===== src/rtl/cache_pkg.sv =====
// Cache-side arbitration types and sizing helpers.
package cache_pkg;

  typedef enum logic [1:0] {
    IDLE,
    DGRANT,
    IGRANT
  } arb_state_t;

  // Starvation counter must hold STARVE_LIMIT and be at least two bits wide.
  function automatic int unsigned starve_width(input int unsigned limit);
    return (limit < 3) ? 2 : $clog2(limit + 1);
  endfunction

endpackage


===== src/rtl/cpu_types_pkg.sv =====
// Shared CPU-side types: the machine word and the RAM handshake state.
package cpu_types_pkg;

  typedef logic [31:0] word_t;

  typedef enum logic [1:0] {
    FREE,
    BUSY,
    ACCESS,
    ERROR
  } ramstate_t;

endpackage


===== src/rtl/access_counter.sv =====
// 32-bit enable-increment counter with asynchronous active-high clear; wraps to 0.
module access_counter
  import cpu_types_pkg::*;
(
  input  logic  clk,
  input  logic  rst,
  input  logic  en,
  output word_t count
);

  word_t count_q;

  always_ff @(posedge clk or posedge rst) begin
    if (rst) begin
      count_q <= '0;
    end else if (en) begin
      count_q <= count_q + 32'd1;
    end
  end

  assign count = count_q;

endmodule


===== src/rtl/memory_arbiter.sv =====
// Arbitrates one RAM port between icache reads and dcache reads/writes, dcache first,
// with dcache bursts locked in and a starvation limit that forces a yield to icache.
module memory_arbiter
  import cpu_types_pkg::*;
  import cache_pkg::*;
#(
  parameter int unsigned STARVE_LIMIT = 4
) (
  input  logic      CLK,
  input  logic      RST,
  // icache read port
  input  logic      iREN,
  input  word_t     iaddr,
  output logic      iwait,
  output word_t     iload,
  // dcache port
  input  logic      dREN,
  input  logic      dWEN,
  input  word_t     daddr,
  input  word_t     dstore,
  output logic      dwait,
  output word_t     dload,
  // RAM port
  output logic      ramREN,
  output logic      ramWEN,
  output word_t     ramaddr,
  output word_t     ramstore,
  input  word_t     ramload,
  input  ramstate_t ramstate,
  // completed-access counters
  output word_t     icount,
  output word_t     dcount
);

  localparam int unsigned StarveW = starve_width(STARVE_LIMIT);
  localparam logic [StarveW-1:0] StarveMax = StarveW'(STARVE_LIMIT);

  arb_state_t         state_q, state_d;
  logic [StarveW-1:0] starve_q;
  logic               dreq, ram_acc, starve_hit;
  logic               i_inc, d_inc;

  assign dreq    = dREN | dWEN;
  assign ram_acc = (ramstate == ACCESS);
  // True when the access completing this cycle brings the run to the limit.
  assign starve_hit = (32'(starve_q) + 32'd1) >= STARVE_LIMIT;

  always_comb begin
    state_d = state_q;
    unique case (state_q)
      IDLE: begin
        if (dreq) begin
          state_d = DGRANT;
        end else if (iREN) begin
          state_d = IGRANT;
        end
      end
      DGRANT: begin
        if (!dreq) begin
          state_d = iREN ? IGRANT : IDLE;
        end else if (ram_acc && iREN && starve_hit) begin
          state_d = IGRANT;
        end
      end
      IGRANT: begin
        if (!iREN || ram_acc) begin
          state_d = IDLE;
        end
      end
      default: state_d = IDLE;
    endcase
  end

  always_ff @(posedge CLK or posedge RST) begin
    if (RST) begin
      state_q  <= IDLE;
      starve_q <= '0;
    end else begin
      state_q <= state_d;
      if (state_q != DGRANT) begin
        starve_q <= '0;
      end else if (ram_acc && (starve_q != StarveMax)) begin
        starve_q <= starve_q + 1'b1;
      end
    end
  end

  // ERROR is not ACCESS, so it naturally holds wait, grant and counters like BUSY.
  always_comb begin
    ramREN   = 1'b0;
    ramWEN   = 1'b0;
    ramaddr  = '0;
    ramstore = '0;
    iwait    = 1'b1;
    dwait    = 1'b1;
    iload    = '0;
    dload    = '0;
    i_inc    = 1'b0;
    d_inc    = 1'b0;
    unique case (state_q)
      DGRANT: begin
        ramREN   = dREN;
        ramWEN   = dWEN;
        ramaddr  = daddr;
        ramstore = dstore;
        dload    = ramload;
        dwait    = !ram_acc;
        d_inc    = ram_acc & dreq;
      end
      IGRANT: begin
        ramREN  = iREN;
        ramaddr = iaddr;
        iload   = ramload;
        iwait   = !ram_acc;
        i_inc   = ram_acc & iREN;
      end
      default: ;
    endcase
  end

  access_counter u_icount (
    .clk   (CLK),
    .rst   (RST),
    .en    (i_inc),
    .count (icount)
  );

  access_counter u_dcount (
    .clk   (CLK),
    .rst   (RST),
    .en    (d_inc),
    .count (dcount)
  );

endmodule


===== config.mk =====
export PLATFORM = ihp-sg13g2
export DESIGN_NAME = memory_arbiter
export DESIGN_NICKNAME = d
export VERILOG_FILES = /design/src/rtl/cache_pkg.sv /design/src/rtl/cpu_types_pkg.sv /design/src/rtl/access_counter.sv /design/src/rtl/memory_arbiter.sv
export SDC_FILE = /design/constraint.sdc
export NUM_CORES = 1
export LEC_CHECK = 0
export BUFFER_PORTS_ARGS = -buffer_cell sg13g2_buf_2
export CAP_MARGIN = 20
export CORE_MARGIN = 24
export CORE_UTILIZATION = 47
export DETAILED_ROUTE_END_ITERATION = 6
export GPL_ROUTABILITY_DRIVEN = 0
export PLACE_DENSITY = 0.89
export SYNTH_ARGS = -nofsm -noshare
export SYNTH_HDL_FRONTEND = slang
export SYNTH_SLANG_ARGS = --single-unit

===== constraint.sdc =====
create_clock -name CLK -period 4.5 [get_ports CLK]
set_input_delay 1.125 -clock CLK [delete_from_list [all_inputs] [get_ports CLK]]
set_output_delay 1.125 -clock CLK [all_outputs]
set_load 0.05 [all_outputs]

Yosys cells after proc, flatten, opt, wreduce, memory -nomap -nowiden
Index checks and enable logic that the tools add are counted.

Register bits: 69. Bits in latches: 0. RAM bits: 0. ROM bits: 0. Input port bits: 135. Output and inout port bits: 196. Logic and storage cells: 48. Memories kept: 0.

Add/subtract/negate cells: 4. Multipliers: 0. Div/mod/pow operators: 0. Order comparisons: 1. Equality and inequality tests: 8. Shift operators: 0. Mux-type cells: 19. Bitwise gates (word level): 3. Reduce and logical (&&, ||, !) cells: 9.

Operator list (number): 32-bit 2-to-1 mux (3); 32-bit by 1-bit adder with 32-bit output (second input constant) (2); 32-bit one-hot mux with 2 select lines (1); 2-bit 2-to-1 mux (6); 3-bit != test (second input constant) (3); 3-bit 2-to-1 mux (2); 2-bit one-hot mux with 3 select lines (1); 1-bit 2-to-1 mux (5); 3-bit by 1-bit adder with 4-bit output (second input constant) (1); 2-bit equality test (second input constant) (2); 4-bit by 3-bit greater-or-equal comparator with 1-bit output (second input constant) (1); 3-bit by 1-bit adder with 3-bit output (second input constant) (1); 1-bit logical AND (3); 3-bit AND reduction (1); 1-bit bitwise AND (2); 2-bit by 1-bit equality test with 1-bit output (second input constant) (1); 1-bit zero test (2); 2-bit zero test (1); 2-bit by 1-bit != test with 1-bit output (second input constant) (1); 2-bit != test (second input constant) (1); 1-bit one-hot mux with 2 select lines (1); 2-bit nonzero test (1); 1-bit logical OR (1); 1-bit OR (1).

Longest topological paths before layout
Gate-level depths: netlist of run 1.

Depth in word-level cells: 6. Gate-level depth with buffers: 7. Mapped depth without buffers: 5.

Cells and area by module
A second synthesis of run 1 with hierarchy kept.

Cell total of the unflattened synthesis: 459. Area, all modules: 7327.1 µm².

Modules (own cells, without submodules): access_counter (times used 2, cells each 121, area an instance 2563.7 µm², seq. area each 1567.6 µm²); memory_arbiter (times used 1, cells each 217, area an instance 2199.6 µm², seq. area each 244.9 µm²).

Least setup slack after synthesis of run 1
No wires, ideal clock.

Path kind: input port to output port. Start point: input ramstate[1]. End point: output iwait. Data arrival time: 1.554 ns. Required time: 3.375 ns. Path slack: 1.821 ns. Cell stages on the path: 3. Path buffers: 1. Path through: nor2b_2 > buf_4 > nand2_1.

Word-level cells in the longest chain between the ends: 3.

Ends and longest elaborated chain: from (decl) (RTL line memory_arbiter.sv:29) `input ramstate_t ramstate,`; 2-bit equality test (RTL line memory_arbiter.sv:44) `assign ram_acc = (ramstate == ACCESS);`; 1-bit zero test (RTL line memory_arbiter.sv:114) `iwait = !ram_acc;`; 1-bit 2-to-1 mux (RTL line memory_arbiter.sv:100) `unique case (state_q)`; to (decl) (RTL line memory_arbiter.sv:14) `output logic iwait,`.

No other way between the ends.

Final worst setup path of run 1
Start point: register state_q[1]. End point: output iload[20].

Word-level cells in the longest chain between the ends: 2.

Ends and longest elaborated chain: from (decl) (RTL line memory_arbiter.sv:38) `arb_state_t state_q, state_d;`; from (signal assigned) (RTL line memory_arbiter.sv:79) `state_q <= state_d;`; 2-bit equality test (RTL line memory_arbiter.sv:100); 32-bit 2-to-1 mux (RTL line memory_arbiter.sv:100); to (decl) (RTL line memory_arbiter.sv:15) `output word_t iload,`.

No other way between the ends.

==> results of run 1 <==
## cells in the mapped netlist
master | number | area share, %
dfrbpq_1 | 69 | 46
xor2_1 | 20 | 4.0
nand2b_2 | 1 | 0.20
xnor2_1 | 46 | 9.1
a21oi_1 | 1 | 0.12
and3_1 | 6 | 1.0
inv_1 | 43 | 3.2
buf_2 | 6 | 0.75
and2_1 | 101 | 13
nand4_1 | 19 | 2.8
nor3_2 | 2 | 0.45
buf_4 | 1 | 0.20
nand2b_1 | 4 | 0.50
a21o_1 | 1 | 0.17
nand2_1 | 22 | 2.2
nand3_1 | 24 | 3.0
and3_2 | 1 | 0.17
nor2b_2 | 2 | 0.35
a22oi_1 | 34 | 5.0
nor2b_1 | 3 | 0.37
buf_8 | 2 | 0.65
buf_1 | 21 | 2.1
or2_1 | 1 | 0.12
nor2_1 | 19 | 1.9
nor4_1 | 2 | 0.30
nor3_1 | 7 | 0.87
nor4_2 | 2 | 0.60
and4_1 | 5 | 0.99
## registers in the layout, summed over array words and instances, names as in the netlist
signal	flops
state_q	2
u_dcount.count	32
starve_q	3
u_icount.count	32
## power groups by stage
stage | logic [mW] | registers (mW) | clock network (mW)
after global routing | 0.421 | 0.881 | 0.482
final | 0.401 | 0.879 | 0.446
after floorplan | 0.209 | 0.923 | 0
after CTS | 0.400 | 0.879 | 0.455
after global placement | 0.393 | 0.886 | 0
after detailed placement | 0.399 | 0.887 | 0
## layer usage
metal	track usage, %	share of wire [%]	vias up
Metal5	0.241	0.56	-
Metal4	0.904	5.5	8
Metal1	-	-	2296
Metal2	31.5	52	2210
Metal3	18.1	42	165
## worst max-delay path: cells and delay by family (launching register included)
family | cells | cell delay (ns)
AND/OR/NAND/NOR | 2 | 0.31
flip-flops | 1 | 0.22
buffers and inverters | 6 | 1.00
## stage by stage
step / area (um^2) / instances / util [%]
2_1_floorplan: 7310 / 465 / -
3_3_place_gp: 10300 / 803 / 68.5
3_5_place_dp: 10300 / 803 / 68.5
4_1_cts: 10800 / 831 / 71.5
5_1_grt: 10800 / 831 / 71.5
6_report: 10800 / 831 / 71.5
## worst max-delay path by stage
stage                      to  cells after the start                   start
floorplan               iwait                      3             ramstate[1]
global placement       ramREN                      4                    iREN
detailed placement     ramREN                      4                    iREN
CTS                 iload[20]                      8  state_q[1]$_DFFE_PP0P_
global route        iload[20]                      8  state_q[1]$_DFFE_PP0P_
finish              iload[20]                      8  state_q[1]$_DFFE_PP0P_
## cell type report
cell class                 count  area, um^2  area share (%)
inverter                      43         234            2.18
timing repair buffer         368        3270            30.4
clock buffer                  17         392            3.64
clock inverter                11        59.9           0.556
multi-input combinational    323        3420            31.8
sequential                    69        3380            31.4
## cells by family after synthesis
logic type             after synthesis  share of synthesized area (%)
AO/OA/AOI/OAI                       36                           5.35
XOR/XNOR                            66                           13.1
buffers and inverters               73                           6.88
flip-flops                          69                           46.3
AND/OR/NAND/NOR                    221                           28.4
==> flow_summary.yaml, run 1 <==
run_status:
  status: "finished, violations left"
  violations: "fanout limit"
pwr:
  leakage_nw: 354
  pwr-share-seq_pct: 50.9
  p_clk_share_pct: 25.8
  internal-power_mw: 1.26
  ir_drop_uv: 4250
  swShare_pct: 27.1
  p_comb_share_pct: 23.3
  p_sw_uw: 468
  p_per_area_nw_per_um2: 160
  power_mw: 1.73
clock_network:
  h-tree-depth: 4
  hold_buffers: 0
  cts-root-buf: "buf_4"
  numCtsBuffers: 17
  cts.sinks: 69
  clock_latency_ns: 0.33
  clockBufferDepth: 2
  postCtsSetupRepairBufs: 0
  path_clk_slew_ns: 0.03
  cts.repair.resized: 0
  cts_tree: "built"
placed_design:
  place_ws_ns: 1.85
  numPortBuffers: 330
  dp_hpwl_um: 24000
final_layout:
  drive_above_1_share_pct: 42.7
  antenna_cells: 0
  final_common_cell: "buf_2"
  mostFrequentLayoutCells: "330 x buf_2, 101 x and2_1, 69 x dfrbpq_1"
  fillers: 681
  num-nets-final: 957
  area_growth_syn_to_layout_pct: 47.3
hold_path:
  hold_path.class: "reg -> reg"
  hold_end: "u_dcount.count[31]$_DFFE_PP0P_"
  whs_path_depth: 1
  hold_start: "u_dcount.count[31]$_DFFE_PP0P_"
timing:
  finClkSkew_ns: 0.00348
  setup_viol: 0
  worst_slew_pin_slew_ns: 0.386
  max_freq_mhz: 334
  period_minus_slack_ns: 2.99
  hold_viol: 0
  drv_fanout: 1
  slew_violations: 0
  maxSlewHeadroom_pct: 84.6
  setup_ws_ns: 1.51
  whs_ns: 0.285
  rsz0062_at_grt: "false"
  final.period_utilization_pct: 66.5
  finalSetupTns_ns: 0
routing:
  drtAntennaViolNets: 0
  post-route-drc-count: 0
  metal2_length_um: 14500
  dr_wl_metal4_um: 1510
  wl_metal3_um: 11500
  vias: 4679
  drt_iter0_markers: 340
  wire_per_inst_um: 33.3
  vias_per_cell: 5.63
  dr.pass1.iters: 4
  wirelength_um: 27700
setup_path:
  timing.rr.start: "u_icount.count[1]$_DFFE_PP0P_"
  required_ns: 3.38
  r2r_end: "u_icount.count[31]$_DFFE_PP0P_"
  cp-end-kind: "output pin"
  reg2reg_setup_slack_ns: 3.05
  crit_type: "reg -> out"
  path_common_cell: "buf_1"
  crit_path_max_incr_delay_ns: 0.22
  critPathLaunchType: "flip-flop"
  crit_fanout: 8
  cp.arrival_ns: 1.87
  reg2reg_depth: 5
  cp_slowest_cell: "dfrbpq_1"
  path_cells: "nor2b_2 > buf_1 > buf_1 > buf_1 > buf_1 > buf_1 > and2_1 > buf_2"
floorplan:
  start_util_pct: 48.6
  dieWidth_um: 173
  pin_count: 331
  num_rows: 32
  die_h_um: 173
  taps: 0
  core_area_um2: 15000
  die_area_um2: 29800
global_routing:
  grt_pass1_wl_um: 38900
  overflow: 0
  antenna_found_initial: 0
  grt_pass1_vias: 4789
  grtUsageTotal_pct: 12.3
  grt_max_degree: 17
synthesis:
  syn-cell-area_um2: 7310
  syn_inst: 465
  synthDistinctLibCells: 28
  ys_seq_area_share_pct: 46.3
  syn-num-nets: 600
  ys_seq_elements: 69
  yosysWarnings: 1
  syn-mean-instance-area_um2: 15.7
job:
  max_cap_viol_count: 0
Note: power is estimated with default switching activity, not from simulation.
==> run 2: changes to the inputs <==
--- a/config.mk
+++ b/config.mk
@@ -8,10 +8,10 @@
 export BUFFER_PORTS_ARGS = -buffer_cell sg13g2_buf_2
 export CAP_MARGIN = 20
 export CORE_MARGIN = 24
-export CORE_UTILIZATION = 47
+export CORE_UTILIZATION = 43
 export DETAILED_ROUTE_END_ITERATION = 6
 export GPL_ROUTABILITY_DRIVEN = 0
-export PLACE_DENSITY = 0.89
+export PLACE_DENSITY = 0.82
 export SYNTH_ARGS = -nofsm -noshare
 export SYNTH_HDL_FRONTEND = slang
 export SYNTH_SLANG_ARGS = --single-unit
==> constraint.sdc (replaced) <==
create_clock -name CLK -period 2.8 [get_ports CLK]
set_input_delay 0.7 -clock CLK [delete_from_list [all_inputs] [get_ports CLK]]
set_output_delay 0.7 -clock CLK [all_outputs]
set_load 0.05 [all_outputs]
==> run 2 against run 1 <==
The run still ends with fanout limit unresolved; flip-flop and latch count is the same; cell count increased by 0.36%; first-iteration DRC count decreased by 14%; largest cell class unchanged; power grew 60%; sequential share of layout area decreased by 0.084 points; worst setup slack worse by 0.97 ns; largest power group unchanged; global-route usage fell by 0.87 points; clock skew barely moved; combinational power up 61%; via count is 1.3% higher; final area up 0.27%; critical path depth shrank 1.
==> flow_summary.yaml, run 2 (synthesis results as in run 1) <==
run_status:
  status: "finished, violations left"
  violations: "fanout limit"
placed_design:
  dp_hpwl_um: 24300
  dp.cells: 806
  numPortBuffers: 330
pwr:
  internal-power_mw: 2.02
  ir_drop_uv: 3970
  leakage_nw: 420
  swShare_pct: 27.0
  p_comb_share_pct: 23.3
  p_per_area_nw_per_um2: 257
  p_sw_uw: 747
  pwr-share-seq_pct: 51.0
  p_clk_share_pct: 25.6
clock_network:
  clockBufferDepth: 2
  path_clk_slew_ns: 0.03
  numCtsBuffers: 17
  cts.sinks: 69
  postCtsSetupRepairBufs: 0
  h-tree-depth: 4
  clock_latency_ns: 0.32
  hold_buffers: 0
  cts.repair.resized: 0
  cts-root-buf: "buf_4"
  cts_tree: "built"
floorplan:
  num_rows: 33
  dieWidth_um: 178
  die_h_um: 178
  taps: 0
  die_area_um2: 31800
  core_area_um2: 16200
  start_util_pct: 45.0
  pin_count: 331
timing:
  setup_viol: 0
  hold_viol: 0
  max_freq_mhz: 443
  period_minus_slack_ns: 2.26
  finClkSkew_ns: 0.00369
  worst_slew_pin_slew_ns: 0.362
  finalSetupTns_ns: 0
  rsz0062_at_grt: "false"
  final.period_utilization_pct: 80.6
  drv_fanout: 1
  maxSlewHeadroom_pct: 85.6
  slew_violations: 0
final_layout:
  fillers: 814
  final_common_cell: "buf_2"
  drive_above_1_share_pct: 43.0
  stdcell_count: 834
  num-nets-final: 960
  mostFrequentLayoutCells: "334 x buf_2, 101 x and2_1, 69 x dfrbpq_1"
  area_growth_syn_to_layout_pct: 47.7
  antenna_cells: 0
setup_path:
  critPathLaunchType: "flip-flop"
  cp-end-kind: "output pin"
  crit_fanout: 8
  required_ns: 2.10
  crit_type: "reg -> out"
  cp.arrival_ns: 1.56
global_routing:
  grt_pass1_vias: 4728
  grt_max_degree: 17
  overflow: 0
  grtUsageTotal_pct: 11.4
  grt_pass1_wl_um: 38500
  antenna_found_initial: 0
routing:
  dr.pass1.iters: 5
  post-route-drc-count: 0
  drtAntennaViolNets: 0
  dr_wl_metal4_um: 1260
  wl_metal3_um: 11800
  vias_per_cell: 5.68
  wirelength_um: 27600
  metal2_length_um: 14400
  vias: 4738
  drt_iter0_markers: 293
  wire_per_inst_um: 33.1
job:
  max_cap_viol_count: 0
hold_path:
  hold_path.class: "reg -> reg"
[run 2: area by class of cell]
cell class	count	area [um^2]	area share, %
clock inverters	11	59.9	0.555
flip-flops and latches	69	3380	31.3
multi-input cells	323	3420	31.7
clock buffers	17	392	3.63
inverters	43	234	2.17
repair buffers	371	3300	30.6
[run 2: worst max-delay path: stages (launching register included)]
cell and delay [ns]:
dfrbpq_1 0.23, nor2b_1 0.22, buf_1 0.18, buf_2 0.14, buf_1 0.16, a22oi_1 0.09, inv_1 0.05, buf_2 0.15
[run 2: routing by layer]
metal   vias to the layer above  GRT usage (%)  part of all wire [%]
Metal5                        -          0.224                  0.69
Metal4                       20          0.771                   4.6
Metal3                      186           17.2                    43
Metal2                     2232           28.9                    52
Metal1                     2300              -                     -
[run 2: path summary, 6_finish.rpt]
kind	startpoint	end	slack (ns)	depth (start not counted)
max in group asynchronous	RST	u_dcount.count[19]$_DFFE_PP0P_	1.48	5
max reg2reg	state_q[1]$_DFFE_PP0P_	u_icount.count[24]$_DFFE_PP0P_	1.24	6
min	u_dcount.count[31]$_DFFE_PP0P_	u_dcount.count[31]$_DFFE_PP0P_	0.28	1
min reg2reg	u_dcount.count[31]$_DFFE_PP0P_	u_dcount.count[31]$_DFFE_PP0P_	0.28	1
max	state_q[0]$_DFFE_PP0P_	ramaddr[23]	0.54	7
min in group asynchronous	RST	u_icount.count[25]$_DFFE_PP0P_	0.65	2
[run 2: metrics by stage]
step | setup slack [ns] | util (%) | cell area [um^2] | hold slack [ns] | power (mW)
global route | 0.373 | 66.5 | 10800 | 0.295 | 2.86
floorplan | 0.688 | - | 7310 | 0.285 | 1.82
CTS | 0.535 | 66.5 | 10800 | 0.287 | 2.78
finish | 0.542 | 66.5 | 10800 | 0.284 | 2.77
detailed placement | 0.749 | 63.7 | 10300 | 0.279 | 2.07
global placement | 0.776 | 63.7 | 10300 | 0.267 | 2.06
[run 2: power groups by stage]
stage / sequential (mW) / combinational [mW] / clock, mW
after floorplan: 1.48 / 0.336 / 0
after global placement: 1.43 / 0.637 / 0
after detailed placement: 1.43 / 0.643 / 0
after CTS: 1.41 / 0.645 / 0.724
after global routing: 1.42 / 0.677 / 0.767
final: 1.41 / 0.647 / 0.710
==> run 3: changes to the inputs <==
--- a/config.mk
+++ b/config.mk
@@ -5,13 +5,14 @@
 export SDC_FILE = /design/constraint.sdc
 export NUM_CORES = 1
 export LEC_CHECK = 0
+export ABC_AREA = 1
 export BUFFER_PORTS_ARGS = -buffer_cell sg13g2_buf_2
 export CAP_MARGIN = 20
 export CORE_MARGIN = 24
-export CORE_UTILIZATION = 43
+export CORE_UTILIZATION = 44
 export DETAILED_ROUTE_END_ITERATION = 6
 export GPL_ROUTABILITY_DRIVEN = 0
-export PLACE_DENSITY = 0.82
+export PLACE_DENSITY = 0.83
 export SYNTH_ARGS = -nofsm -noshare
 export SYNTH_HDL_FRONTEND = slang
 export SYNTH_SLANG_ARGS = --single-unit
==> constraint.sdc (replaced) <==
create_clock -name CLK -period 2.1 [get_ports CLK]
set_input_delay 0.525 -clock CLK [delete_from_list [all_inputs] [get_ports CLK]]
set_output_delay 0.525 -clock CLK [all_outputs]
set_load 0.05 [all_outputs]
==> run 3 against run 2 <==
The run still ends with fanout limit unresolved; clock-buffer cell count unchanged; area after synthesis increased by 2.4%; first-iteration DRC count increased by 8.5%; power increased by 110%; final area increased by 3.1%; critical path depth unchanged; critical endpoint is now iload[26].
==> flow_summary.yaml, run 3 <==
routing:
  vias: 4698
  drtAntennaViolNets: 0
  vias_per_cell: 5.01
  drt_iter0_markers: 318
  dr.pass1.iters: 4
  wirelength_um: 26900
  post-route-drc-count: 0
  wire_per_inst_um: 28.7
setup_path:
  critPathLaunchType: "flip-flop"
  crit_fanout: 8
  required_ns: 1.57
  crit_type: "reg -> out"
  timing.rr.start: "u_dcount.count[1]$_DFFE_PP0P_"
  cp-end-kind: "output pin"
  cp-startpoint: "state_q[0]$_DFFE_PP0P_"
  cp.arrival_ns: 1.43
placed_design:
  dp_hpwl_um: 23800
  numPortBuffers: 330
  place_ws_ns: 0.0422
floorplan:
  pin_count: 331
  die_h_um: 178
  taps: 0
  start_util_pct: 46.1
  num_rows: 33
  die_area_um2: 31800
  dieWidth_um: 178
  core_area_um2: 16200
clock_network:
  postCtsSetupRepairBufs: 0
  numCtsBuffers: 17
  cts_tree: "built"
  cts.sinks: 69
  cts-root-buf: "buf_4"
  path_clk_slew_ns: 0.03
  clock_latency_ns: 0.33
  clockBufferDepth: 2
  h-tree-depth: 4
final_layout:
  seq_area_um2: 3380
  final_common_cell: "buf_2"
  mostFrequentLayoutCells: "337 x buf_2, 111 x inv_1, 95 x nor2_1"
  antenna_cells: 0
  area_growth_syn_to_layout_pct: 48.6
  drive_above_1_share_pct: 39.3
  multi_input_comb_area_um2: 3400
  fillers: 833
  num-nets-final: 1063
timing:
  slew_violations: 0
  final.period_utilization_pct: 93.1
  rsz0062_at_grt: "false"
  maxSlewHeadroom_pct: 89.4
  period_minus_slack_ns: 1.95
  setup_ws_ns: 0.146
  hold_viol: 0
  setup_viol: 0
  finalSetupTns_ns: 0
  worst_slew_pin_slew_ns: 0.265
  finClkSkew_ns: 0.00548
  drv_fanout: 1
  max_freq_mhz: 512
run_status:
  status: "finished, violations left"
  violations: "fanout limit"
pwr:
  p_comb_share_pct: 51.0
  leakage_nw: 395
  swShare_pct: 45.4
  internal-power_mw: 3.20
  ir_drop_uv: 6330
  p_sw_mw: 2.66
  p_per_area_nw_per_um2: 527
  pwr-share-seq_pct: 32.8
  p_clk_share_pct: 16.2
global_routing:
  grt_max_degree: 17
  grt_pass1_wl_um: 38200
  grtUsageTotal_pct: 11.3
  antenna_found_initial: 0
  grt_pass1_vias: 4924
  overflow: 0
synthesis:
  synthXorXnorAreaFrac_pct: 10.7
  ys_seq_area_share_pct: 45.2
  ys_top_cells_by_count: "100 x inv_1, 95 x nor2_1, 70 x nand2_1"
  synth_top_area_share_pct: 45.2
  yosysWarnings: 1
  synth_comb_area_leader: "simple AND/OR/NAND/NOR gates"
  synth.area.top_cells: "dfrbpq_1 45%, nor2_1 9.2%, xnor2_1 7.6%, inv_1 7.3%, nand2_1 6.8%"
  muxShareOfSynthArea_pct: 0
  syn_inst: 552
  yosysMostFrequentCell: "inv_1"
  syn-num-nets: 687
  syn-cell-area_um2: 7480
  synth-simple-area-share_pct: 28.8
  syn-mean-instance-area_um2: 13.6
  ys_seq_elements: 69
  ys.flop_type: "dfrbpq_1"
  post-synth-top-area-cell: "dfrbpq_1"
  synth-compound-area-share_pct: 5.92
  synthDistinctLibCells: 30
job:
  max_cap_viol_count: 0
hold_path:
  hold_start: "u_icount.count[30]$_DFFE_PP0P_"
  hold_path.class: "reg -> reg"
run 3: cell types whose count changed in the layout (fill, tap and decap cells not counted), sizes merged, moves of 5 or more:
| cell | change |
|---|---|
| a21oi | +8 |
| nand3 | -13 |
| xnor2 | -7 |
| a22oi | -33 |
| nand4 | -11 |
| buf | +5 |
| and2 | -98 |
| o21ai | +37 |
| nor2 | +78 |
| inv | +58 |
| nand2 | +52 |
| nor2b | +38 |
run 3: worst paths after layout:
path	slack, ns	cells after the start	end
worst max-delay path	0.15	7	iload[26]
worst min-delay path	0.28	1	u_icount.count[30]$_DFFE_PP0P_
worst max register to register	0.23	10	u_dcount.count[19]$_DFFE_PP0P_
worst min register to register	0.28	1	u_icount.count[30]$_DFFE_PP0P_
max in group asynchronous	1.10	4	u_dcount.count[25]$_DFFE_PP0P_
min in group asynchronous	0.58	2	state_q[0]$_DFFE_PP0P_
run 3: power by group through the flow:
stage	combinational [mW]	clock (mW)	sequential (mW)
2_1_floorplan	1.87	0	2.05
3_3_place_gp	2.98	0	1.94
3_5_place_dp	2.98	0	1.94
4_1_cts	2.99	0.962	1.93
5_1_grt	3.15	1.02	1.93
6_report	2.99	0.949	1.93
run 3: layout make-up:
cell class	instances	share of cell area (%)
multi-input combinational	363	30.6
sequential	69	30.4
timing repair buffer	376	30.0
inverter	101	4.96
clock buffer	17	3.52
clock inverter	11	0.538
run 3: layer usage:
metal	wire, um	track usage (%)	vias to the layer above
Metal5	210	0.313	-
Metal4	1310	0.557	12
Metal3	12000	18.1	127
Metal2	13500	27.4	2067
Metal1	-	-	2492
run 3: per-stage QoR:
| stage | std cells | utilization (%) | hold WS [ns] | total power [mW] | area (um^2) |
|---|---|---|---|---|---|
| 6_report | 937 | 68.5 | 0.285 | 5.87 | 11100 |
| 5_1_grt | 937 | 68.5 | 0.296 | 6.11 | 11100 |
| 4_1_cts | 937 | 68.5 | 0.289 | 5.88 | 11100 |
| 3_5_place_dp | 909 | 65.7 | 0.280 | 4.93 | 10700 |
| 3_3_place_gp | 909 | 65.7 | 0.269 | 4.92 | 10700 |
| 2_1_floorplan | 552 | - | 0.275 | 3.92 | 7490 |
run 3: repair_timing:
item,4_1_cts,5_1_grt
setup endpoints to repair,0,10
resized for setup,0,3
hold buffers,0,0
run 3: cells by family (layout without fill, tap and decap cells):
group | count (synthesis) | in the layout
and+or+nand+nor | 260 | 260
AOI/OAI and AO/OA | 48 | 48
DFF | 69 | 69
xor gates and xnor gates | 55 | 55
buffers and inverters | 120 | 505
run 3: worst max-delay path, cell delays in order, from the launching register on:
cell and delay (ns):
dfrbpq_1 0.18, inv_1 0.05, nand2_1 0.12, buf_1 0.16, buf_1 0.16, buf_1 0.18
nor2_1 0.08, buf_2 0.18
